The PDK used here is ASAP7 with modified .lib files: the timing, capacitance and power values were changed, while the .lef, .gds and wire RC files are unchanged. All results below are for the modified .lib, and differ from what the original PDK gives.

### config.mk
export PLATFORM = asap7
export DESIGN_NAME = btn_conditioner
export DESIGN_NICKNAME = d
export VERILOG_FILES = /design/src/rtl/btn_pkg.sv /design/src/rtl/btn_channel.sv /design/src/rtl/btn_conditioner.sv
export SDC_FILE = /design/constraint.sdc
export NUM_CORES = 1
export LEC_CHECK = 0
export BC_NLDM_LIB_FILES = /design/modified/asap7sc7p5t_AO_RVT_FF_nldm_211120.lib /design/modified/asap7sc7p5t_INVBUF_RVT_FF_nldm_220122.lib /design/modified/asap7sc7p5t_OA_RVT_FF_nldm_211120.lib /design/modified/asap7sc7p5t_SIMPLE_RVT_FF_nldm_211120.lib /design/modified/asap7sc7p5t_SEQ_RVT_FF_nldm_220123.lib
export BUFFER_PORTS_ARGS = -buffer_cell BUFx2_ASAP7_75t_R
export CAP_MARGIN = 20
export CORE_UTILIZATION = 35
export CORNER = BC
export CTS_BUF_LIST = BUFx4_ASAP7_75t_R BUFx8_ASAP7_75t_R
export CTS_CLUSTER_DIAMETER = 30
export DETAILED_ROUTE_END_ITERATION = 6
export GPL_TIMING_DRIVEN = 0
export PLACE_DENSITY = 0.6
export SYNTH_ARGS = -nofsm -noshare
export SYNTH_HDL_FRONTEND = slang
export SYNTH_SLANG_ARGS = --single-unit
export TNS_END_PERCENT = 30
### constraint.sdc
# times in ps, capacitances in fF
create_clock -name i_clk -period 900 [get_ports i_clk]
set_input_delay 180 -clock i_clk [delete_from_list [all_inputs] [get_ports i_clk]]
set_output_delay 180 -clock i_clk [all_outputs]
set_load 1 [all_outputs]
### src/rtl/btn_pkg.sv
// Shared types and elaboration-time helpers for the button conditioner.
// Hold-FSM encodings plus counter-width helpers used by every channel.
package btn_pkg;

    typedef enum logic [1:0] {
        ST_IDLE    = 2'd0,
        ST_PRESSED = 2'd1,
        ST_HELD    = 2'd2
    } hold_state_e;

    // Bits needed to hold 0..count-1; never less than one bit.
    function automatic int clog2_w(input int count);
        int w;
        w = 1;
        while ((1 << w) < count) begin
            w = w + 1;
        end
        return w;
    endfunction

    function automatic int max_int(input int a, input int b);
        return (a > b) ? a : b;
    endfunction

endpackage

### src/rtl/btn_channel.sv
// One button channel: two-flop synchroniser, stability-window debouncer,
// and a hold FSM producing long-press and auto-repeat pulses.
//
// state      | meaning
// -----------+-------------------------------------------------------------
// ST_IDLE    | debounced level low, hold counter parked at 0
// ST_PRESSED | press seen, counting towards the long-press pulse
// ST_HELD    | long press issued, counting repeat periods
module btn_channel
    import btn_pkg::*;
#(
    parameter int DEBOUNCE_CYC = 131072,
    parameter int LONG_CYC     = 100000000,
    parameter int REPEAT_CYC   = 20000000,
    parameter int REPEAT_EN    = 1
) (
    input  logic i_clk,
    input  logic i_rst,
    input  logic i_btn,
    output logic o_level,
    output logic o_press,
    output logic o_release,
    output logic o_long,
    output logic o_repeat
);

    localparam int DB_W   = clog2_w(DEBOUNCE_CYC);
    localparam int HOLD_W = clog2_w(max_int(LONG_CYC, REPEAT_CYC));

    localparam logic [DB_W-1:0]   DB_TC     = DB_W'(DEBOUNCE_CYC - 1);
    localparam logic [HOLD_W-1:0] LONG_TC   = HOLD_W'(LONG_CYC - 1);
    localparam logic [HOLD_W-1:0] REPEAT_TC = HOLD_W'(REPEAT_CYC - 1);
    localparam logic              REP_ON    = (REPEAT_EN != 0);

    logic              sync0;
    logic              sync1;
    logic [DB_W-1:0]   db_cnt;
    logic [DB_W-1:0]   db_cnt_nxt;
    logic              db_mismatch;
    logic              db_done;
    logic              rise_ev;
    logic              fall_ev;

    hold_state_e       state;
    hold_state_e       state_nxt;
    logic [HOLD_W-1:0] hold_cnt;
    logic [HOLD_W-1:0] hold_cnt_nxt;
    logic              long_nxt;
    logic              repeat_nxt;

    // Any cycle where the synchronised input agrees with o_level restarts the window.
    always_comb begin
        db_mismatch = (sync1 != o_level);
        db_done     = db_mismatch && (db_cnt == DB_TC);
        rise_ev     = db_done && sync1;
        fall_ev     = db_done && !sync1;
        db_cnt_nxt  = '0;
        if (db_mismatch && !db_done) begin
            db_cnt_nxt = db_cnt + DB_W'(1);
        end
    end

    always_ff @(posedge i_clk or posedge i_rst) begin
        if (i_rst) begin
            sync0     <= 1'b0;
            sync1     <= 1'b0;
            db_cnt    <= '0;
            o_level   <= 1'b0;
            o_press   <= 1'b0;
            o_release <= 1'b0;
        end else begin
            sync0     <= i_btn;
            sync1     <= sync0;
            db_cnt    <= db_cnt_nxt;
            o_press   <= rise_ev;
            o_release <= fall_ev;
            if (db_done) begin
                o_level <= sync1;
            end
        end
    end

    // The FSM reacts to the same-edge debounce events, so a release always
    // wins over a long/repeat terminal count landing on that edge.
    always_comb begin
        state_nxt    = state;
        hold_cnt_nxt = hold_cnt;
        long_nxt     = 1'b0;
        repeat_nxt   = 1'b0;
        case (state)
            ST_IDLE: begin
                hold_cnt_nxt = '0;
                if (rise_ev) begin
                    state_nxt = ST_PRESSED;
                end
            end
            ST_PRESSED: begin
                if (fall_ev) begin
                    state_nxt    = ST_IDLE;
                    hold_cnt_nxt = '0;
                end else if (hold_cnt == LONG_TC) begin
                    state_nxt    = ST_HELD;
                    hold_cnt_nxt = '0;
                    long_nxt     = 1'b1;
                end else begin
                    hold_cnt_nxt = hold_cnt + HOLD_W'(1);
                end
            end
            ST_HELD: begin
                if (fall_ev) begin
                    state_nxt    = ST_IDLE;
                    hold_cnt_nxt = '0;
                end else if (hold_cnt == REPEAT_TC) begin
                    hold_cnt_nxt = '0;
                    repeat_nxt   = REP_ON;
                end else begin
                    hold_cnt_nxt = hold_cnt + HOLD_W'(1);
                end
            end
            default: begin
                state_nxt    = ST_IDLE;
                hold_cnt_nxt = '0;
            end
        endcase
    end

    always_ff @(posedge i_clk or posedge i_rst) begin
        if (i_rst) begin
            state    <= ST_IDLE;
            hold_cnt <= '0;
            o_long   <= 1'b0;
            o_repeat <= 1'b0;
        end else begin
            state    <= state_nxt;
            hold_cnt <= hold_cnt_nxt;
            o_long   <= long_nxt;
            o_repeat <= repeat_nxt;
        end
    end

endmodule

### src/rtl/btn_conditioner.sv
// Multi-channel button front end: N_CH independent btn_channel instances
// whose per-channel outputs are packed into bit vectors.
module btn_conditioner
    import btn_pkg::*;
#(
    parameter int N_CH         = 5,
    parameter int DEBOUNCE_CYC = 131072,
    parameter int LONG_CYC     = 100000000,
    parameter int REPEAT_CYC   = 20000000,
    parameter int REPEAT_EN    = 1
) (
    input  logic            i_clk,
    input  logic            i_rst,
    input  logic [N_CH-1:0] i_btn,
    output logic [N_CH-1:0] o_level,
    output logic [N_CH-1:0] o_press,
    output logic [N_CH-1:0] o_release,
    output logic [N_CH-1:0] o_long,
    output logic [N_CH-1:0] o_repeat
);

    for (genvar ch = 0; ch < N_CH; ch++) begin : g_ch
        btn_channel #(
            .DEBOUNCE_CYC (DEBOUNCE_CYC),
            .LONG_CYC     (LONG_CYC),
            .REPEAT_CYC   (REPEAT_CYC),
            .REPEAT_EN    (REPEAT_EN)
        ) u_channel (
            .i_clk     (i_clk),
            .i_rst     (i_rst),
            .i_btn     (i_btn[ch]),
            .o_level   (o_level[ch]),
            .o_press   (o_press[ch]),
            .o_release (o_release[ch]),
            .o_long    (o_long[ch]),
            .o_repeat  (o_repeat[ch])
        );
    end

endmodule

### asap7_excerpts/config.mk
# Some lines of asap7/config.mk
# The design's config.mk overrides what is set with ?=.
export DONT_USE_CELLS          = *x1p*_ASAP7* *xp*_ASAP7*
export DONT_USE_CELLS          += SDF* ICG*
export MIN_ROUTING_LAYER       ?= M2
export MIN_CLK_ROUTING_LAYER   ?= M4
export MAX_ROUTING_LAYER       ?= M7
### asap7_excerpts/tech.lef
# Some lines of asap7/lef/asap7_tech_1x_201209.lef
LAYER M1
  TYPE ROUTING ;
  DIRECTION VERTICAL ;
  PITCH 0.036 ;
  WIDTH 0.018 ;
END M1
LAYER M2
  TYPE ROUTING ;
  DIRECTION HORIZONTAL ;
  WIDTH 0.018 ;
  PITCH 0.045 0.036 ;
END M2
LAYER M3
  TYPE ROUTING ;
  DIRECTION VERTICAL ;
  PITCH 0.036 ;
  WIDTH 0.018 ;
END M3
LAYER M4
  TYPE ROUTING ;
  DIRECTION HORIZONTAL ;
  PITCH 0.048 ;
  WIDTH 0.024 ;
END M4
LAYER M5
  TYPE ROUTING ;
  DIRECTION VERTICAL ;
  PITCH 0.048 ;
  WIDTH 0.024 ;
END M5
LAYER M6
  TYPE ROUTING ;
  DIRECTION HORIZONTAL ;
  PITCH 0.064 ;
  WIDTH 0.032 ;
END M6
LAYER M7
  TYPE ROUTING ;
  DIRECTION VERTICAL ;
  PITCH 0.064 ;
  WIDTH 0.032 ;
  TYPE ROUTING ;
  DIRECTION VERTICAL ;
END M7
# Some lines of asap7/lef/asap7sc7p5t_28_R_1x_220121a.lef
SITE asap7sc7p5t
  CLASS CORE ;
  SIZE 0.054 BY 0.270 ;
END asap7sc7p5t
### asap7_excerpts/setRC.tcl
# Some lines of asap7/setRC.tcl
# Resistance in kohm and capacitance in fF, per um of wire. Final timing uses extracted values instead.
set_layer_rc -layer M2 -resistance 4.62311E-02 -capacitance 1.84542E-01
set_layer_rc -layer M3 -resistance 3.63251E-02 -capacitance 1.53955E-01
set_layer_rc -layer M4 -resistance 2.03083E-02 -capacitance 1.89434E-01
set_layer_rc -layer M5 -resistance 1.93005E-02 -capacitance 1.71593E-01
set_layer_rc -layer M6 -resistance 1.18619E-02 -capacitance 1.76146E-01
set_layer_rc -layer M7 -resistance 1.25311E-02 -capacitance 1.47030E-01
set_wire_rc -signal -resistance 3.23151E-02 -capacitance 1.73323E-01
set_wire_rc -clock -resistance 5.13971E-02 -capacitance 1.44549E-01
### asap7_excerpts/modified/cells.lib
/* modified .lib: these are not the original PDK's values */
/* Excerpt of the modified library that the flow read. It holds, for a selection of cell families,
   the type with the most instances after synthesis of run 1. It also covers part of the worst setup
   path after layout of run 1. Delay tables are given for some arcs of that path, cut to the rows
   and columns near its slews and loads. Further tables are examples, with their first few index
   points only. All files have the units and conditions of the first. Everything else is left out.
   */
/* /design/modified/asap7sc7p5t_AO_RVT_FF_nldm_211120.lib (modified) */
library (asap7sc7p5t_AO_RVT_FF_nldm_211120) {
  delay_model : table_lookup;
  capacitive_load_unit (1,ff);
  leakage_power_unit : "1pW";
  time_unit : "1ps";
  voltage_unit : "1V";
  nom_voltage : 0.77;
  lu_table_template (delay_template_7x7_x1) {
    variable_1 : input_net_transition;
    variable_2 : total_output_net_capacitance;
  }
  cell (AO21x1_ASAP7_75t_R) {
    area : 0.08748;
    leakage_power () {
      value : 173.052;
    }
    pin (Y) {
      direction : output;
      function : "(A1 * A2) + (B)";
      timing () {
        related_pin : "A1";
        timing_sense : positive_unate;
        timing_type : combinational;
        cell_rise (delay_template_7x7_x1) {
          index_1 ("5, 10, 20");
          index_2 ("0.72, 1.44, 2.88");
          values ( \
            "15.5049, 18.3653, 23.4885", \
            "16.6089, 19.4739, 24.5904", \
            "18.4368, 21.3542, 26.5251" \
          );
        }
      }
    }
    pin (A1) {
      direction : input;
      capacitance : 0.520807;
    }
    pin (A2) {
      direction : input;
      capacitance : 0.532705;
    }
    pin (B) {
      direction : input;
      capacitance : 0.532949;
    }
  }
}
/* /design/modified/asap7sc7p5t_INVBUF_RVT_FF_nldm_220122.lib (modified) */
library (asap7sc7p5t_INVBUF_RVT_FF_nldm_211120) {
  lu_table_template (delay_template_7x7_x1) {
    variable_1 : input_net_transition;
    variable_2 : total_output_net_capacitance;
  }
  cell (BUFx2_ASAP7_75t_R) {
    area : 0.0729;
    leakage_power () {
      value : 177.436;
    }
    pin (Y) {
      direction : output;
      function : "A";
      timing () {
        related_pin : "A";
        timing_sense : positive_unate;
        timing_type : combinational;
        cell_rise (delay_template_7x7_x1) {
          index_1 ("5, 10, 20, 40");
          index_2 ("1.44, 2.88, 5.76");
          values ( \
            "10.3947, 12.2681, 15.59", \
            "11.6438, 13.5123, 16.8363", \
            "13.8572, 15.7142, 19.0297", \
            "16.8623, 18.779, 22.1055" \
          );
        }
      }
    }
    pin (A) {
      direction : input;
      capacitance : 0.478945;
    }
  }
  cell (INVx1_ASAP7_75t_R) {
    area : 0.04374;
    leakage_power () {
      value : 72.0818;
    }
    pin (Y) {
      direction : output;
      function : "!A";
      timing () {
        related_pin : "A";
        timing_sense : negative_unate;
        timing_type : combinational;
        cell_rise (delay_template_7x7_x1) {
          index_1 ("10, 20, 40");
          index_2 ("1.44, 2.88, 5.76");
          values ( \
            "6.40386, 9.18939, 14.7371", \
            "8.43486, 11.7342, 17.2849", \
            "11.2319, 15.6517, 22.3443" \
          );
        }
      }
    }
    pin (A) {
      direction : input;
      capacitance : 0.704227;
    }
  }
}
/* /design/modified/asap7sc7p5t_OA_RVT_FF_nldm_211120.lib (modified) */
library (asap7sc7p5t_OA_RVT_FF_nldm_211120) {
  lu_table_template (delay_template_7x7_x1) {
    variable_1 : input_net_transition;
    variable_2 : total_output_net_capacitance;
  }
  cell (OAI21x1_ASAP7_75t_R) {
    area : 0.11664;
    leakage_power () {
      value : 207.874;
    }
    pin (Y) {
      direction : output;
      function : "(!A1 * !A2) + (!B)";
      timing () {
        related_pin : "A1";
        timing_sense : negative_unate;
        timing_type : combinational;
        cell_rise (delay_template_7x7_x1) {
          index_1 ("5, 10, 20");
          index_2 ("0.72, 1.44");
          values ( \
            "6.78545, 8.49064", \
            "8.12527, 9.80371", \
            "10.3613, 12.4373" \
          );
        }
      }
    }
    pin (A1) {
      direction : input;
      capacitance : 1.06572;
    }
    pin (A2) {
      direction : input;
      capacitance : 0.927871;
    }
    pin (B) {
      direction : input;
      capacitance : 1.18585;
    }
  }
}
/* /design/modified/asap7sc7p5t_SIMPLE_RVT_FF_nldm_211120.lib (modified) */
library (asap7sc7p5t_SIMPLE_RVT_FF_nldm_250407) {
  lu_table_template (delay_template_7x7) {
    variable_1 : input_net_transition;
    variable_2 : total_output_net_capacitance;
  }
  power_lut_template (power_template_7x7) {
    variable_1 : input_transition_time;
    variable_2 : total_output_net_capacitance;
  }
  cell (AND3x1_ASAP7_75t_R) {
    area : 0.08748;
    cell_leakage_power : 174.102;
    leakage_power () {
      value : 174.102;
    }
    pin (Y) {
      direction : output;
      function : "(A * B * C)";
      timing () {
        related_pin : "A";
        timing_sense : positive_unate;
        timing_type : combinational;
        cell_rise (delay_template_7x7) {
          index_1 ("5, 10, 20");
          index_2 ("0.72, 1.44, 2.88");
          values ( \
            "14.1103, 16.4036, 20.3195", \
            "15.2352, 17.5157, 21.4255", \
            "17.465, 19.7575, 23.6797" \
          );
        }
      }
      internal_power () {
        related_pin : "C";
        rise_power (power_template_7x7) {
          index_1 ("5, 10");
          index_2 ("0.72, 1.44, 2.88");
          values ( \
            "0.445414, 0.45751, 0.472106", \
            "0.43228, 0.444245, 0.458887" \
          );
        }
      }
    }
    pin (A) {
      direction : input;
      capacitance : 0.627189;
    }
    pin (B) {
      direction : input;
      capacitance : 0.587949;
    }
    pin (C) {
      direction : input;
      capacitance : 0.6196;
    }
  }
  cell (NAND2x1_ASAP7_75t_R) {
    area : 0.08748;
    cell_leakage_power : 147.506;
    leakage_power () {
      value : 147.506;
    }
    pin (Y) {
      direction : output;
      function : "(!A) + (!B)";
      timing () {
        related_pin : "A";
        timing_sense : negative_unate;
        timing_type : combinational;
        cell_rise (delay_template_7x7) {
          index_1 ("5, 10, 20");
          index_2 ("0.72, 1.44, 2.88");
          values ( \
            "6.5917, 8.29362, 11.6019", \
            "7.98488, 9.69697, 13.0278", \
            "10.4502, 12.4873, 15.9494" \
          );
        }
      }
      internal_power () {
        related_pin : "B";
        rise_power (power_template_7x7) {
          index_1 ("5, 10");
          index_2 ("0.72, 1.44");
          values ( \
            "0.33928, 0.370942", \
            "0.309443, 0.336914" \
          );
        }
      }
    }
    pin (A) {
      direction : input;
      capacitance : 1.17609;
    }
    pin (B) {
      direction : input;
      capacitance : 1.1778;
    }
  }
  cell (NOR2x1_ASAP7_75t_R) {
    area : 0.08748;
    cell_leakage_power : 135.325;
    leakage_power () {
      value : 135.325;
    }
    pin (Y) {
      direction : output;
      function : "(!A * !B)";
      timing () {
        related_pin : "A";
        timing_sense : negative_unate;
        timing_type : combinational;
        cell_rise (delay_template_7x7) {
          index_1 ("5, 10");
          index_2 ("0.72, 1.44, 2.88");
          values ( \
            "7.00172, 8.95111, 12.7639", \
            "8.25938, 10.271, 14.1028" \
          );
        }
      }
    }
    pin (A) {
      direction : input;
      capacitance : 1.08944;
    }
    pin (B) {
      direction : input;
      capacitance : 1.10419;
    }
  }
  cell (OR3x1_ASAP7_75t_R) {
    area : 0.08748;
    cell_leakage_power : 208.955;
    leakage_power () {
      value : 208.955;
    }
    pin (Y) {
      direction : output;
      function : "(A) + (B) + (C)";
      timing () {
        related_pin : "A";
        timing_sense : positive_unate;
        timing_type : combinational;
        cell_rise (delay_template_7x7) {
          index_1 ("5, 10, 20");
          index_2 ("0.72, 1.44, 2.88");
          values ( \
            "8.68741, 10.4975, 13.8902", \
            "9.91121, 11.7236, 15.1229", \
            "11.5828, 13.4213, 16.8671" \
          );
        }
      }
    }
    pin (A) {
      direction : input;
      capacitance : 0.581789;
    }
    pin (B) {
      direction : input;
      capacitance : 0.545736;
    }
    pin (C) {
      direction : input;
      capacitance : 0.575179;
    }
  }
  cell (TIEHIx1_ASAP7_75t_R) {
    area : 0.04374;
    cell_leakage_power : 1.89401;
    leakage_power () {
      value : 1.89401;
    }
    pin (H) {
      direction : output;
      function : "1";
    }
  }
  cell (XOR2x2_ASAP7_75t_R) {
    area : 0.16038;
    cell_leakage_power : 208.19;
    leakage_power () {
      value : 208.19;
    }
    pin (Y) {
      direction : output;
      function : "(A * !B) + (!A * B)";
      timing () {
        related_pin : "A";
        timing_sense : non_unate;
        timing_type : combinational;
        cell_rise (delay_template_7x7) {
          index_1 ("5, 10");
          index_2 ("1.44, 2.88, 5.76");
          values ( \
            "20.4197, 22.705, 26.5953", \
            "21.7168, 24.0057, 27.8952" \
          );
        }
      }
    }
    pin (A) {
      direction : input;
      capacitance : 0.776744;
    }
    pin (B) {
      direction : input;
      capacitance : 0.843757;
    }
  }
}
/* /design/modified/asap7sc7p5t_SEQ_RVT_FF_nldm_220123.lib (modified) */
library (asap7sc7p5t_SEQ_RVT_FF_nldm_220123) {
  lu_table_template (delay_template_7x7) {
    variable_1 : input_net_transition;
    variable_2 : total_output_net_capacitance;
  }
  power_lut_template (passive_power_template_7x1) {
    variable_1 : input_transition_time;
  }
  cell (DFFASRHQNx1_ASAP7_75t_R) {
    area : 0.37908;
    leakage_power () {
      value : 261.219;
    }
    pin (QN) {
      direction : output;
      function : "IQN";
      timing () {
        related_pin : "CLK";
        timing_sense : non_unate;
        timing_type : rising_edge;
        cell_fall (delay_template_7x7) {
          index_1 ("5, 10, 20");
          index_2 ("2.88, 5.76");
          values ( \
            "36.9377, 44.548", \
            "38.1527, 45.7607", \
            "40.3683, 47.9767" \
          );
        }
      }
    }
    pin (CLK) {
      direction : input;
      capacitance : 0.417616;
      internal_power () {
        when : "(!D * !RESETN * !SETN * !QN)";
        rise_power (passive_power_template_7x1) {
          index_1 ("5, 10, 20");
          values ( \
            "0.59541, 0.586795, 0.57845" \
          );
        }
      }
    }
    pin (D) {
      direction : input;
      capacitance : 0.517446;
    }
    pin (RESETN) {
      direction : input;
      capacitance : 0.666414;
    }
    pin (SETN) {
      direction : input;
      capacitance : 0.966502;
    }
    ff (IQN,IQNN) {
      clear : "!SETN";
      clocked_on : "CLK";
      next_state : "!D";
      preset : "!RESETN";
    }
  }
}
Results with the modified .lib:
After elaboration in Yosys (flattened, before gate mapping) --
Cells that the tools add are included.
Word-level totals: register bits after elaboration 265
Operators by class: eq/ne operators 45, $add $sub $neg 10, multiplexer cells 85, reduce and logical (&&, ||, !) cells 40
Operators with widths (number):
- $mux W27 | 20
- $pmux W27 S2 | 5
- $add A27 B1 Y27 const B | 5
- $eq A27 B25 Y1 const B | 5
- $eq A27 B27 Y1 const B | 5
- $add A17 B1 Y17 const B | 5
- $eq A17 B17 Y1 const B | 5
- $mux W17 | 5
- $mux W2 | 20
- $mux W1 | 30
- $pmux W2 S3 | 5
- $logic_and A1 B1 Y1 | 20
- $ne A2 B1 Y1 const B | 10
- $ne A3 B1 Y1 const B | 5
- $reduce_and A3 Y1 | 5
- $eq A2 B1 Y1 const B | 5
- $eq A2 B2 Y1 const B | 5
- $logic_not A1 Y1 | 10
- $logic_not A2 Y1 | 5
- $ne A1 B1 Y1 | 5

Depth between registers and ports, before layout --
Gate-level depths: netlist of run 1.
depth after elaboration 5, gate-level depth with buffers 8, depth with buffers taken out 5

Hierarchy --
A second synthesis of run 1 with hierarchy kept.
Second synthesis, totals: cells, all modules 1278, area total of the unflattened synthesis 198.303 sq um
Modules (own cells, without submodules):
- btn_channel (g_ch[1].u_channel ...) | instances 3, seq. area each 20.091 sq um, cells each 252, area an instance 39.264 sq um
- btn_channel (g_ch[4].u_channel) | instances 1, seq. area each 20.091 sq um, cells each 263, area an instance 40.430 sq um
- btn_channel (g_ch[0].u_channel) | instances 1, seq. area each 20.091 sq um, cells each 259, area an instance 40.080 sq um

Least setup slack after synthesis of run 1 --
Ideal clock, no wire load.
path kind register to output, start register g_ch[4].u_channel.o_level, end output o_level[4], required time 720.0 ps, setup slack 660.6 ps, arrival time 59.4 ps, stages on the path, launching flop included 3, cell sequence DFFASRHQNx1 > INVx1 > BUFx2
RTL lines:
- start: declaration | line btn_channel.sv:20 | output logic o_level,
- start signal: assignment | line btn_channel.sv:78 | o_level <= sync1;
- end: declaration | line btn_conditioner.sv:15 | output logic [N_CH-1:0] o_level,
No word-level cell between the ends.

Worst setup path in the final report of run 1 --
start register g_ch[4].u_channel.o_level, end output o_level[4]
No word-level cell between the ends.

Cells and area after synthesis of run 1, for the excerpt's cell types --
Cells by type:
- DFFASRHQNx1 | number 265, area 100.456 sq um
- AND3x1 | number 158, area 13.822 sq um
- NAND2x1 | number 118, area 10.323 sq um
- OR3x1 | number 101, area 8.835 sq um
- BUFx2 | number 92, area 6.707 sq um
- INVx1 | number 82, area 3.587 sq um
- OAI21x1 | number 59, area 6.882 sq um
- XOR2x2 | number 49, area 7.859 sq um
- NOR2x1 | number 17, area 1.487 sq um
- AO21x1 | number 8, area 0.700 sq um
- TIEHIx1 | number 1, area 0.044 sq um
- types not in the excerpt (19) | number 346, area 37.135 sq um
- all cells | number 1296, area 197.836 sq um

Worst setup path after layout of run 1, arc by arc --
Loads are pin plus wire capacitance. Wire resistance can move a delay away from a plain table lookup.
Start of the path: path kind register to output, launch clock arrival 47.5 ps
Arcs:
- DFFASRHQNx1 | arc CLK -> QN, edge in and out rise -> fall, input wire delay 0.0 ps, input slew 8.4 ps, load 4.15 fF, arc delay 40.8 ps
- INVx1 | arc A -> Y, edge in and out fall -> rise, input wire delay 0.5 ps, input slew 27.6 ps, load 2.12 fF, arc delay 11.2 ps
- BUFx2 | arc A -> Y, edge in and out rise -> rise, input wire delay 0.1 ps, input slew 14.4 ps, load 0.69 fF, arc delay 11.6 ps
- BUFx2 | arc A -> Y, edge in and out rise -> rise, input wire delay 0.1 ps, input slew 4.5 ps, load 1.11 fF, arc delay 9.8 ps
End of the path: arrival time 121.8 ps, required time 720.0 ps, setup slack 598.2 ps

Results with the modified .lib:
==> results of run 1 <==
-- cell families after synthesis --
logic type / after synthesis
flops: 265
simple gates: 655
xor+xnor: 59
buf+inv: 184
compound gates: 132
other cells: 1
-- through the flow --
stage,hold slack (ps),utilization (%),cells
after CTS,23.4,40.7,1826
final,23.2,40.7,1826
after detailed placement,23.9,39.1,1768
after floorplan,23.4,-,1560
after global placement,23.7,38.9,1765
after global routing,23.9,40.7,1826
-- worst reg2reg max path: cells and delay by family, from the launching register on --
kind                   cells  stage delay, ps
DFF                        1              41
buffers and inverters      1              10
and+or+nand+nor            3             112
AOI/OAI and AO/OA          2              61
-- cell type report --
| class | instances | area (sq um) |
|---|---|---|
| Tap cell | 174 | 5.07 |
| Clock buffer | 51 | 8.49 |
| Multi-Input combinational cell | 846 | 86.1 |
| Clock inverter | 7 | 0.408 |
| Inverter | 82 | 3.62 |
| Sequential cell | 265 | 100 |
| Fill cell | 2772 | 330 |
| Buffer | 102 | 7.64 |
| Timing Repair Buffer | 34 | 3.22 |
| Tie cell | 265 | 11.6 |
-- sequential cells by signal, summed over array words and instances, names as in the netlist --
| name | count |
|---|---|
| g_ch.u_channel.db_cnt | 85 |
| g_ch.u_channel.sync1 | 5 |
| g_ch.u_channel.o_long | 5 |
| g_ch.u_channel.sync0 | 5 |
| g_ch.u_channel.o_press | 5 |
| g_ch.u_channel.hold_cnt | 135 |
| g_ch.u_channel.o_release | 5 |
| g_ch.u_channel.o_level | 5 |
| g_ch.u_channel.state | 10 |
| g_ch.u_channel.o_repeat | 5 |
-- how the worst max path moves through the flow --
| stage | slack [ps] | startpoint | endpoint |
|---|---|---|---|
| after floorplan | 411 | i_rst | g_ch[0].u_channel.db_cnt[0] |
| after global placement | 274 | i_rst | g_ch[2].u_channel.db_cnt[10] |
| after global routing | 590 | g_ch[4].u_channel.o_level | o_level[4] |
| after detailed placement | 628 | i_rst | g_ch[2].u_channel.db_cnt[10] |
| after CTS | 594 | g_ch[4].u_channel.o_level | o_level[4] |
| final | 598 | g_ch[4].u_channel.o_level | o_level[4] |
-- layout by cell type, fill, tap and decap left out, drive strengths merged --
cell	count
OR3	101
OAI21	59
OA22	2
NAND2	118
AO21	9
OR4	66
AO32	2
OR2	59
XOR2	49
OA21	14
NOR3	11
AO31	2
AND4	24
TIEHI	265
BUF	187
AND5	7
XNOR2	10
AOI21	2
AND2	52
NOR2	17
DFFASRHQN	265
OA211	35
OR5	42
INV	89
AO22	2
OA31	5
AND3	158
-- power breakdown --
group	leakage, uW	switching [uW]	internal, uW
clock network	0.0154	141	280
registers	0.0365	3.26	448
logic	0.167	20.3	9.67
-- per-layer routing --
metal  routed length, um  vias to the layer above  part of all wire (%)
M7                     0                        -                     0
M6                     0                        0                     0
M5                    75                        0                   2.2
M4                   236                       68                   7.0
M3                  1670                      487                    49
M2                  1400                     7339                    41
M1                     -                     4907                     -
==> flow_metrics.py, run 1 <==
metrics = {
    "clock_tree": {
        "cts_resized": 0,
        "cts_made_buffers": 36,
        "cts_max_level": 2,
        "cts-hold-fix-buffers": 0,
        "path_clk_slew_ps": 8,
        "cts_root_buffer": "BUFx8",
        "cts_setup_buffers": 0,
        "cts.sinks": 265,
        "clock_latency_ps": 48,
        "cts_tree": "done",
        "ctsLongestPathBuffers": 3,
    },
    "finish": {
        "drive_gt1_share_pct": 25.8,
        "area_growth_pct": 14.5,
        "n_antenna_cell": 0,
        "finalInstanceArea_sq_um": 227,
        "finalNetCount": 1639,
    },
    "synthesis": {
        "yosys.area.top_type": "DFFASRHQNx1",
        "synth_xor_xnor_area_share_pct": 4.78,
        "syn_area_sq_um": 198,
        "ys_top_cells_by_area": "DFFASRHQNx1 (51%), AND3x1 (7.0%), NAND2x1 (5.2%)",
        "synth_compound_area_share_pct": 7.99,
        "ys_types": 30,
        "yosys_warnings": 1,
        "ys.flop_type": "DFFASRHQNx1",
        "synth_common_cells": "DFFASRHQNx1 (265), AND3x1 (158), NAND2x1 (118), OR3x1 (101), BUFx2 (92)",
        "synth_comb_area_leader": "simple AND/OR/NAND/NOR gates",
        "ys_seq_elements": 265,
        "synthCells": 1296,
        "synth_adder_area_share_pct": 0,
        "yosys.area.top_type_share_pct": 50.8,
        "synth.most_common_cell": "DFFASRHQNx1",
        "avgSynthCellArea_sq_um": 0.153,
        "seq_area_frac_synth_pct": 50.8,
        "async_reset_ff_share_pct": 100,
        "synth-simple-area-share_pct": 30.8,
    },
    "placement": {
        "io_buffers": 31,
        "gp_congestion": 0.546,
        "place_ws_ps": 628,
        "place_area_sq_um": 218,
        "dp_hpwl_mm": 2.32,
    },
    "worst_setup_path": {
        "worstSetupPathDepth": 3,
        "cp_cell_sequence": "INVx1, BUFx2, BUFx2",
        "cp-start-kind": "flop",
        "cpMostUsedCell": "BUFx2",
        "cpMaxStageDelayCell": "DFFASRHQNx1",
        "r2r_setup_slack_ps": 673,
        "crit_arrival_ps": 122,
        "rr_worst_depth": 6,
        "r2r-start": "g_ch[4].u_channel.hold_cnt[0]",
        "crit_fanout": 5,
        "crit_family": "flip-flops",
        "crit_type": "reg -> out",
        "cp.required_ps": 720,
        "worstReg2RegEnd": "g_ch[4].u_channel.hold_cnt[21]",
        "worstSetupEndpointType": "output port",
        "crit_path_max_incr_delay_ps": 41,
        "cp_num_buf_inv": 3,
    },
    "hold_path": {
        "hp-class": "reg -> reg",
        "holdPathStages": 1,
        "hold_start": "g_ch[1].u_channel.sync0",
        "worstHoldEndpoint": "g_ch[1].u_channel.sync1",
    },
    "global_routing": {
        "grt_use_m2_pct": 14.7,
        "grt_pass1_vias": 11700,
        "busiest_layer": "M2",
        "gr-usage-m3_pct": 12.0,
        "grt_start_max_net_pins": 86,
        "track_usage_pct": 6.08,
        "globalRoutem4Util_pct": 1.75,
        "grt_first_pass_wirelength_mm": 5.56,
        "grt.overflow.total": 0,
    },
    "timing": {
        "drv_slew": 0,
        "worst_slew_pin_slew_ps": 140,
        "timing.final.crit_share_pct": 33.5,
        "fin_skew_ps": 2.79,
        "rsz0062_at_grt": "false",
        "min_period_ps": 302,
        "finalHoldViolCount": 0,
        "worst_slack_ps": 598,
        "setup_violations": 0,
        "max_freq_mhz": 3310,
        "setup_tns_ps": 0,
        "relSlewSlack_pct": 56.2,
    },
    "pwr": {
        "pwr_density_cell_nw_per_um2": 3980,
        "p_leak_uw": 0.219,
        "p_total_uw": 902,
        "vdd_drop_max_mv": 1.01,
    },
    "drt": {
        "wl_per_cell_um": 1.85,
        "drcViolationCount": 0,
        "drt_iter0_markers": 308,
        "drtAntennaViolNets": 0,
        "vias": 12800,
        "dr.pass1.iters": 4,
        "viasPerCell": 7.01,
        "drt-total-wl_mm": 3.38,
    },
    "die": {
        "die-area_sq_um": 664,
        "io_pins": 32,
        "initial_utilization_pct": 35.5,
        "rows": 87,
        "die_y_um": 25.8,
        "die-width_um": 25.8,
        "core_sq_um": 557,
    },
    "run": {
        "drv_cap": 0,
    },
    "status": {
        "status": "complete, no violations",
    },
}
No activity file was read; power rests on OpenSTA's default activity.
==> run 2: changes to the inputs <==
--- a/config.mk
+++ b/config.mk
@@ -14,7 +14,7 @@
 export CTS_CLUSTER_DIAMETER = 30
 export DETAILED_ROUTE_END_ITERATION = 6
 export GPL_TIMING_DRIVEN = 0
-export PLACE_DENSITY = 0.6
+export PLACE_DENSITY = 0.62
 export SYNTH_ARGS = -nofsm -noshare
 export SYNTH_HDL_FRONTEND = slang
 export SYNTH_SLANG_ARGS = --single-unit
==> constraint.sdc (replaced) <==
# times in ps, capacitances in fF
create_clock -name i_clk -period 270 [get_ports i_clk]
set_input_delay 54 -clock i_clk [delete_from_list [all_inputs] [get_ports i_clk]]
set_output_delay 54 -clock i_clk [all_outputs]
set_load 1 [all_outputs]
Results with the modified .lib:
==> run 2 against run 1 <==
Critical path depth rose by 4. Wire length down 0.77%. Clock skew hardly changed. Highest routed layer unchanged. Register-to-register slack got worse by 630 ps. Critical endpoint is now g_ch[1].u_channel.hold_cnt[17].
==> flow_metrics.py, run 2 (synthesis gave the netlist of run 1 again) <==
metrics = {
    "worst_setup_path": {
        "crit_fanout": 10,
        "crit_type": "reg -> reg",
        "crit_arrival_ps": 271,
        "cpMostUsedCell": "OR5x1",
        "cpMaxStageDelayCell": "DFFASRHQNx1",
        "crit_family": "simple AND/OR/NAND/NOR gates",
        "r2r_setup_slack_ps": 44,
        "cp.required_ps": 314,
        "cp-start-kind": "flop",
        "worstReg2RegEnd": "g_ch[1].u_channel.hold_cnt[17]",
        "worstSetupEndpointType": "flop",
        "cp_cell_sequence": "OR5x1, OR4x1, OR5x1, OA21x2, BUFx6f, OA211x2, BUFx3",
        "cp_num_buf_inv": 2,
        "rr_worst_depth": 7,
        "r2r-start": "g_ch[1].u_channel.db_cnt[0]",
        "crit_path_max_incr_delay_ps": 41,
    },
    "placement": {
        "place_area_sq_um": 217,
        "gp_congestion": 0.547,
        "place_ws_ps": 45.9,
        "placed_cells": 1767,
        "dp_hpwl_mm": 2.29,
        "io_buffers": 31,
    },
    "global_routing": {
        "grt_pass1_vias": 11900,
        "grt_start_max_net_pins": 105,
        "track_usage_pct": 6.09,
        "grt.overflow.total": 0,
        "grt_first_pass_wirelength_mm": 5.60,
    },
    "timing": {
        "drv_slew": 0,
        "worst_slew_pin_slew_ps": 202,
        "timing.final.crit_share_pct": 83.9,
        "worst_slack_ps": 43.5,
        "relSlewSlack_pct": 36.8,
        "rsz0062_at_grt": "false",
        "finalHoldViolCount": 0,
        "setup_tns_ps": 0,
        "setup_violations": 0,
        "fin_skew_ps": 2.83,
        "min_period_ps": 226,
        "max_freq_mhz": 4420,
    },
    "clock_tree": {
        "cts_root_buffer": "BUFx8",
        "path_clk_slew_ps": 9,
        "ctsLongestPathBuffers": 3,
        "clock_latency_ps": 48,
        "cts_tree": "done",
        "cts_made_buffers": 36,
        "cts_resized": 0,
        "cts-hold-fix-buffers": 0,
        "cts_setup_buffers": 0,
        "cts.sinks": 265,
        "cts_max_level": 2,
    },
    "die": {
        "rows": 87,
        "die-width_um": 25.8,
        "die-area_sq_um": 664,
        "initial_utilization_pct": 35.5,
        "io_pins": 32,
        "core_sq_um": 557,
        "die_y_um": 25.8,
    },
    "hold_path": {
        "holdPathStages": 1,
        "hp-class": "in -> reg",
        "worstHoldEndpoint": "g_ch[0].u_channel.sync0",
        "hold_start": "i_btn[0]",
    },
    "finish": {
        "largestRegisters": "g_ch.u_channel.hold_cnt: 135 flops, g_ch.u_channel.db_cnt: 85 flops, g_ch.u_channel.state: 10 flops",
        "finalNonFillerCells": 1827,
        "finalNetCount": 1638,
        "area_growth_pct": 14.6,
        "regMostFlops": "g_ch.u_channel.hold_cnt",
        "largest_reg_flops": 135,
        "drive_gt1_share_pct": 25.8,
        "n_antenna_cell": 0,
        "mostFrequentLayoutCells": "DFFASRHQNx1 (265), TIEHIx1 (265), AND3x1 (158)",
        "utilization_pct": 40.7,
        "finalInstanceArea_sq_um": 227,
    },
    "drt": {
        "wl_per_cell_um": 1.84,
        "drtAntennaViolNets": 0,
        "drt-total-wl_mm": 3.36,
        "dr.pass1.iters": 4,
        "viasPerCell": 7.07,
        "vias": 12900,
        "drcViolationCount": 0,
        "drt_iter0_markers": 328,
    },
    "pwr": {
        "combPwrFrac_pct": 3.2,
        "p_clk_share_pct": 47.6,
        "pwr-share-seq_pct": 49.2,
        "p_leak_uw": 0.219,
        "pwr_density_cell_nw_per_um2": 13500,
        "p_sw_share_pct": 17.9,
        "p_sw_uw": 545,
        "p_int_uw": 2510,
        "vdd_drop_max_mv": 3.82,
    },
    "status": {
        "status": "complete, no violations",
    },
    "run": {
        "drv_cap": 0,
    },
}
-- run 2: cell types whose count changed in the layout (fill, tap and decap cells not counted), sizes merged --
cell | before | now
INV | 89 | 85
BUF | 187 | 192
-- run 2: per-layer routing --
metal | global-route usage [%] | part of all wire [%] | vias to the layer above | wire length [um]
M1 | - | - | 4907 | -
M2 | 14.9 | 41 | 7459 | 1390
M3 | 11.9 | 49 | 478 | 1640
M4 | 1.61 | 7.1 | 79 | 237
M5 | 1.47 | 2.7 | 0 | 90
M6 | 0 | 0 | 0 | 0
M7 | 0 | 0 | - | 0
-- run 2: area by class of cell --
| cell class | instances | area, sq um |
|---|---|---|
| multi-input combinational | 846 | 86.1 |
| buffer | 102 | 7.64 |
| fill | 2720 | 330 |
| tie | 265 | 11.6 |
| clock buffer | 57 | 9.10 |
| timing repair buffer | 33 | 2.90 |
| inverter | 82 | 3.63 |
| clock inverter | 3 | 0.175 |
| tap | 174 | 5.07 |
| sequential | 265 | 100 |
-- run 2: power groups by stage --
stage / Clock, uW / Combinational, uW / Sequential [uW]
after floorplan: 0 / 82.3 / 1530
after detailed placement: 0 / 97.5 / 1530
after CTS: 1480 / 97.4 / 1500
after global placement: 0 / 92.0 / 1530
after global routing: 1530 / 106 / 1500
final: 1450 / 97.5 / 1500
-- run 2: metrics by stage --
stage	power, uW	hold WS (ps)
global placement	1620	23.9
CTS	3080	1.81
global route	3140	0.969
detailed placement	1630	23.8
floorplan	1610	23.4
finish	3050	5.25
-- run 2: worst max path at each step --
stage / start / end / cells after the start / slack (ps)
CTS: g_ch[4].u_channel.hold_cnt[0] / g_ch[4].u_channel.hold_cnt[21] / 6 / 45
global placement: i_rst / g_ch[2].u_channel.db_cnt[9] / 2 / -21
finish: g_ch[1].u_channel.db_cnt[0] / g_ch[1].u_channel.hold_cnt[17] / 7 / 44
detailed placement: g_ch[4].u_channel.hold_cnt[0] / g_ch[4].u_channel.hold_cnt[21] / 6 / 46
global route: g_ch[4].u_channel.hold_cnt[0] / g_ch[4].u_channel.hold_cnt[21] / 6 / 37
floorplan: g_ch[1].u_channel.db_cnt[0] / g_ch[1].u_channel.hold_cnt[17] / 7 / 63
==> run 3: changes to the inputs <==
--- a/config.mk
+++ b/config.mk
@@ -14,7 +14,7 @@
 export CTS_CLUSTER_DIAMETER = 30
 export DETAILED_ROUTE_END_ITERATION = 6
 export GPL_TIMING_DRIVEN = 0
-export PLACE_DENSITY = 0.62
+export PLACE_DENSITY = 0.6
 export SYNTH_ARGS = -nofsm -noshare
 export SYNTH_HDL_FRONTEND = slang
 export SYNTH_SLANG_ARGS = --single-unit
==> constraint.sdc (replaced) <==
# times in ps, capacitances in fF
create_clock -name i_clk -period 240 [get_ports i_clk]
set_input_delay 48 -clock i_clk [delete_from_list [all_inputs] [get_ports i_clk]]
set_output_delay 48 -clock i_clk [all_outputs]
set_load 1 [all_outputs]
Results with the modified .lib:
==> run 3 against run 2 <==
Sequential share of layout area shrank 0.16 points. Critical path depth is the same. Sequential power increased by 13%. Highest routed layer unchanged. Via count is essentially flat. Clock-buffer cell count up 1. Critical endpoint is now g_ch[1].u_channel.hold_cnt[25]. Largest cell class unchanged. Clock power up 17%.
==> flow_metrics.py, run 3 (synthesis gave the netlist of run 1 again) <==
metrics = {
    "clock_tree": {
        "cts_tree": "done",
        "cts_max_level": 2,
        "cts_resized": 0,
        "ctsLongestPathBuffers": 3,
        "cts_setup_buffers": 0,
        "cts_made_buffers": 37,
        "path_clk_slew_ps": 8,
        "cts_root_buffer": "BUFx8",
        "cts.sinks": 265,
        "clock_latency_ps": 50,
    },
    "drt": {
        "route.m3.wl_mm": 1.65,
        "drtAntennaViolNets": 0,
        "viasPerCell": 7.04,
        "drt-m2-wl_mm": 1.41,
        "wl_per_cell_um": 1.83,
        "drt-total-wl_mm": 3.37,
        "drcViolationCount": 0,
        "vias": 12900,
        "wl_m4_um": 212,
        "dr.pass1.iters": 4,
        "drt_iter0_markers": 369,
    },
    "placement": {
        "place_ws_ps": 15.2,
        "io_buffers": 31,
        "place_area_sq_um": 217,
        "gp_congestion": 0.546,
        "dp_hpwl_mm": 2.27,
    },
    "finish": {
        "n_antenna_cell": 0,
        "largestRegisters": "g_ch.u_channel.hold_cnt: 135 flops, g_ch.u_channel.db_cnt: 85 flops, g_ch.u_channel.state: 10 flops",
        "area_growth_pct": 15.0,
        "finalInstanceArea_sq_um": 227,
        "largest_reg_flops": 135,
        "drive_gt1_share_pct": 26.2,
        "mostFrequentLayoutCells": "DFFASRHQNx1 (265), TIEHIx1 (265), AND3x1 (158)",
        "regMostFlops": "g_ch.u_channel.hold_cnt",
        "finalNetCount": 1644,
    },
    "timing": {
        "holdWs_ps": 7.73,
        "finalHoldViolCount": 0,
        "max_freq_mhz": 4370,
        "fin_skew_ps": 3.92,
        "rsz0062_at_grt": "false",
        "timing.final.crit_share_pct": 95.3,
        "setup_violations": 0,
        "worst_slew_pin_slew_ps": 150,
        "setup_tns_ps": 0,
        "worst_slack_ps": 11.4,
        "drv_slew": 0,
        "min_period_ps": 229,
        "relSlewSlack_pct": 53.1,
    },
    "worst_setup_path": {
        "cp-start-kind": "flop",
        "worstSetupEndpointType": "flop",
        "crit_fanout": 10,
        "crit_type": "reg -> reg",
        "cp.required_ps": 286,
        "crit_arrival_ps": 274,
    },
    "die": {
        "die_y_um": 25.8,
        "initial_utilization_pct": 35.5,
        "die-area_sq_um": 664,
        "die-width_um": 25.8,
        "core_sq_um": 557,
        "io_pins": 32,
        "rows": 87,
    },
    "status": {
        "status": "complete, no violations",
    },
    "global_routing": {
        "grt_start_max_net_pins": 98,
        "grt_first_pass_wirelength_mm": 5.59,
        "grt_pass1_vias": 12000,
        "track_usage_pct": 6.11,
        "grt.overflow.total": 0,
    },
    "run": {
        "drv_cap": 0,
    },
    "hold_path": {
        "hp-class": "in -> reg",
    },
    "pwr": {
        "p_leak_uw": 0.220,
        "vdd_drop_max_mv": 3.98,
        "pwr_density_cell_nw_per_um2": 15400,
    },
}
==> run 3: critical path, stage by stage (launching register included) <==
cell,delay (ps)
DFFASRHQNx1,41
OR5x1,38
OR4x1,39
OR5x1,41
OA21x2,16
BUFx6f,12
OA211x2,24
BUFx3,10
==> run 3: metrics by stage <==
stage | cells | util, % | total power [uW]
2_1_floorplan | 1560 | - | 1810
3_3_place_gp | 1765 | 38.9 | 1820
3_5_place_dp | 1767 | 39.0 | 1830
4_1_cts | 1836 | 40.9 | 3530
5_1_grt | 1836 | 40.9 | 3590
6_report | 1836 | 40.9 | 3500
==> run 3: layout make-up <==
type / count / area (sq um)
multi-input cells: 846 / 86.1
well taps: 174 / 5.07
repair buffers: 38 / 3.27
clock inverters: 6 / 0.379
flip-flops and latches: 265 / 100
inverters: 82 / 3.63
tie cells: 265 / 11.6
fillers: 2768 / 329
plain buffers: 102 / 7.64
clock buffers: 58 / 9.35
==> run 3: repair_timing <==
action                     4_1_cts  5_1_grt
setup endpoints to repair        0        0
hold endpoints to repair         5        0
hold buffers                     5        0
==> run 3: metal layers <==
| layer | vias to the layer above | share of wire [%] | GRT usage, % |
|---|---|---|---|
| M1 | 4922 | - | - |
| M2 | 7431 | 42 | 14.9 |
| M3 | 484 | 49 | 12.1 |
| M4 | 87 | 6.3 | 1.36 |
| M5 | 0 | 2.8 | 1.65 |
| M6 | 0 | 0 | 0 |
| M7 | - | 0 | 0 |
==> run 3: final timing paths <==
check                                                  from                             end  slack, ps  cells past startpoint
worst max-delay path            g_ch[1].u_channel.db_cnt[0]  g_ch[1].u_channel.hold_cnt[25]         11                      7
worst min-delay path                               i_btn[1]         g_ch[1].u_channel.sync0          8                      2
worst max register to register  g_ch[1].u_channel.db_cnt[0]  g_ch[1].u_channel.hold_cnt[25]         11                      7
worst min register to register      g_ch[1].u_channel.sync0         g_ch[1].u_channel.sync1         23                      1
max in group asynchronous                             i_rst  g_ch[4].u_channel.hold_cnt[26]        122                      4
min in group asynchronous                             i_rst     g_ch[1].u_channel.db_cnt[9]         16                      2
==> run 3: report_power, final <==
group          leakage, uW  internal [uW]  switching, uW
Clock               0.0168           1150            544
Sequential          0.0365           1680           12.2
Combinational        0.167           35.7           76.1
Total                0.220           2860            632
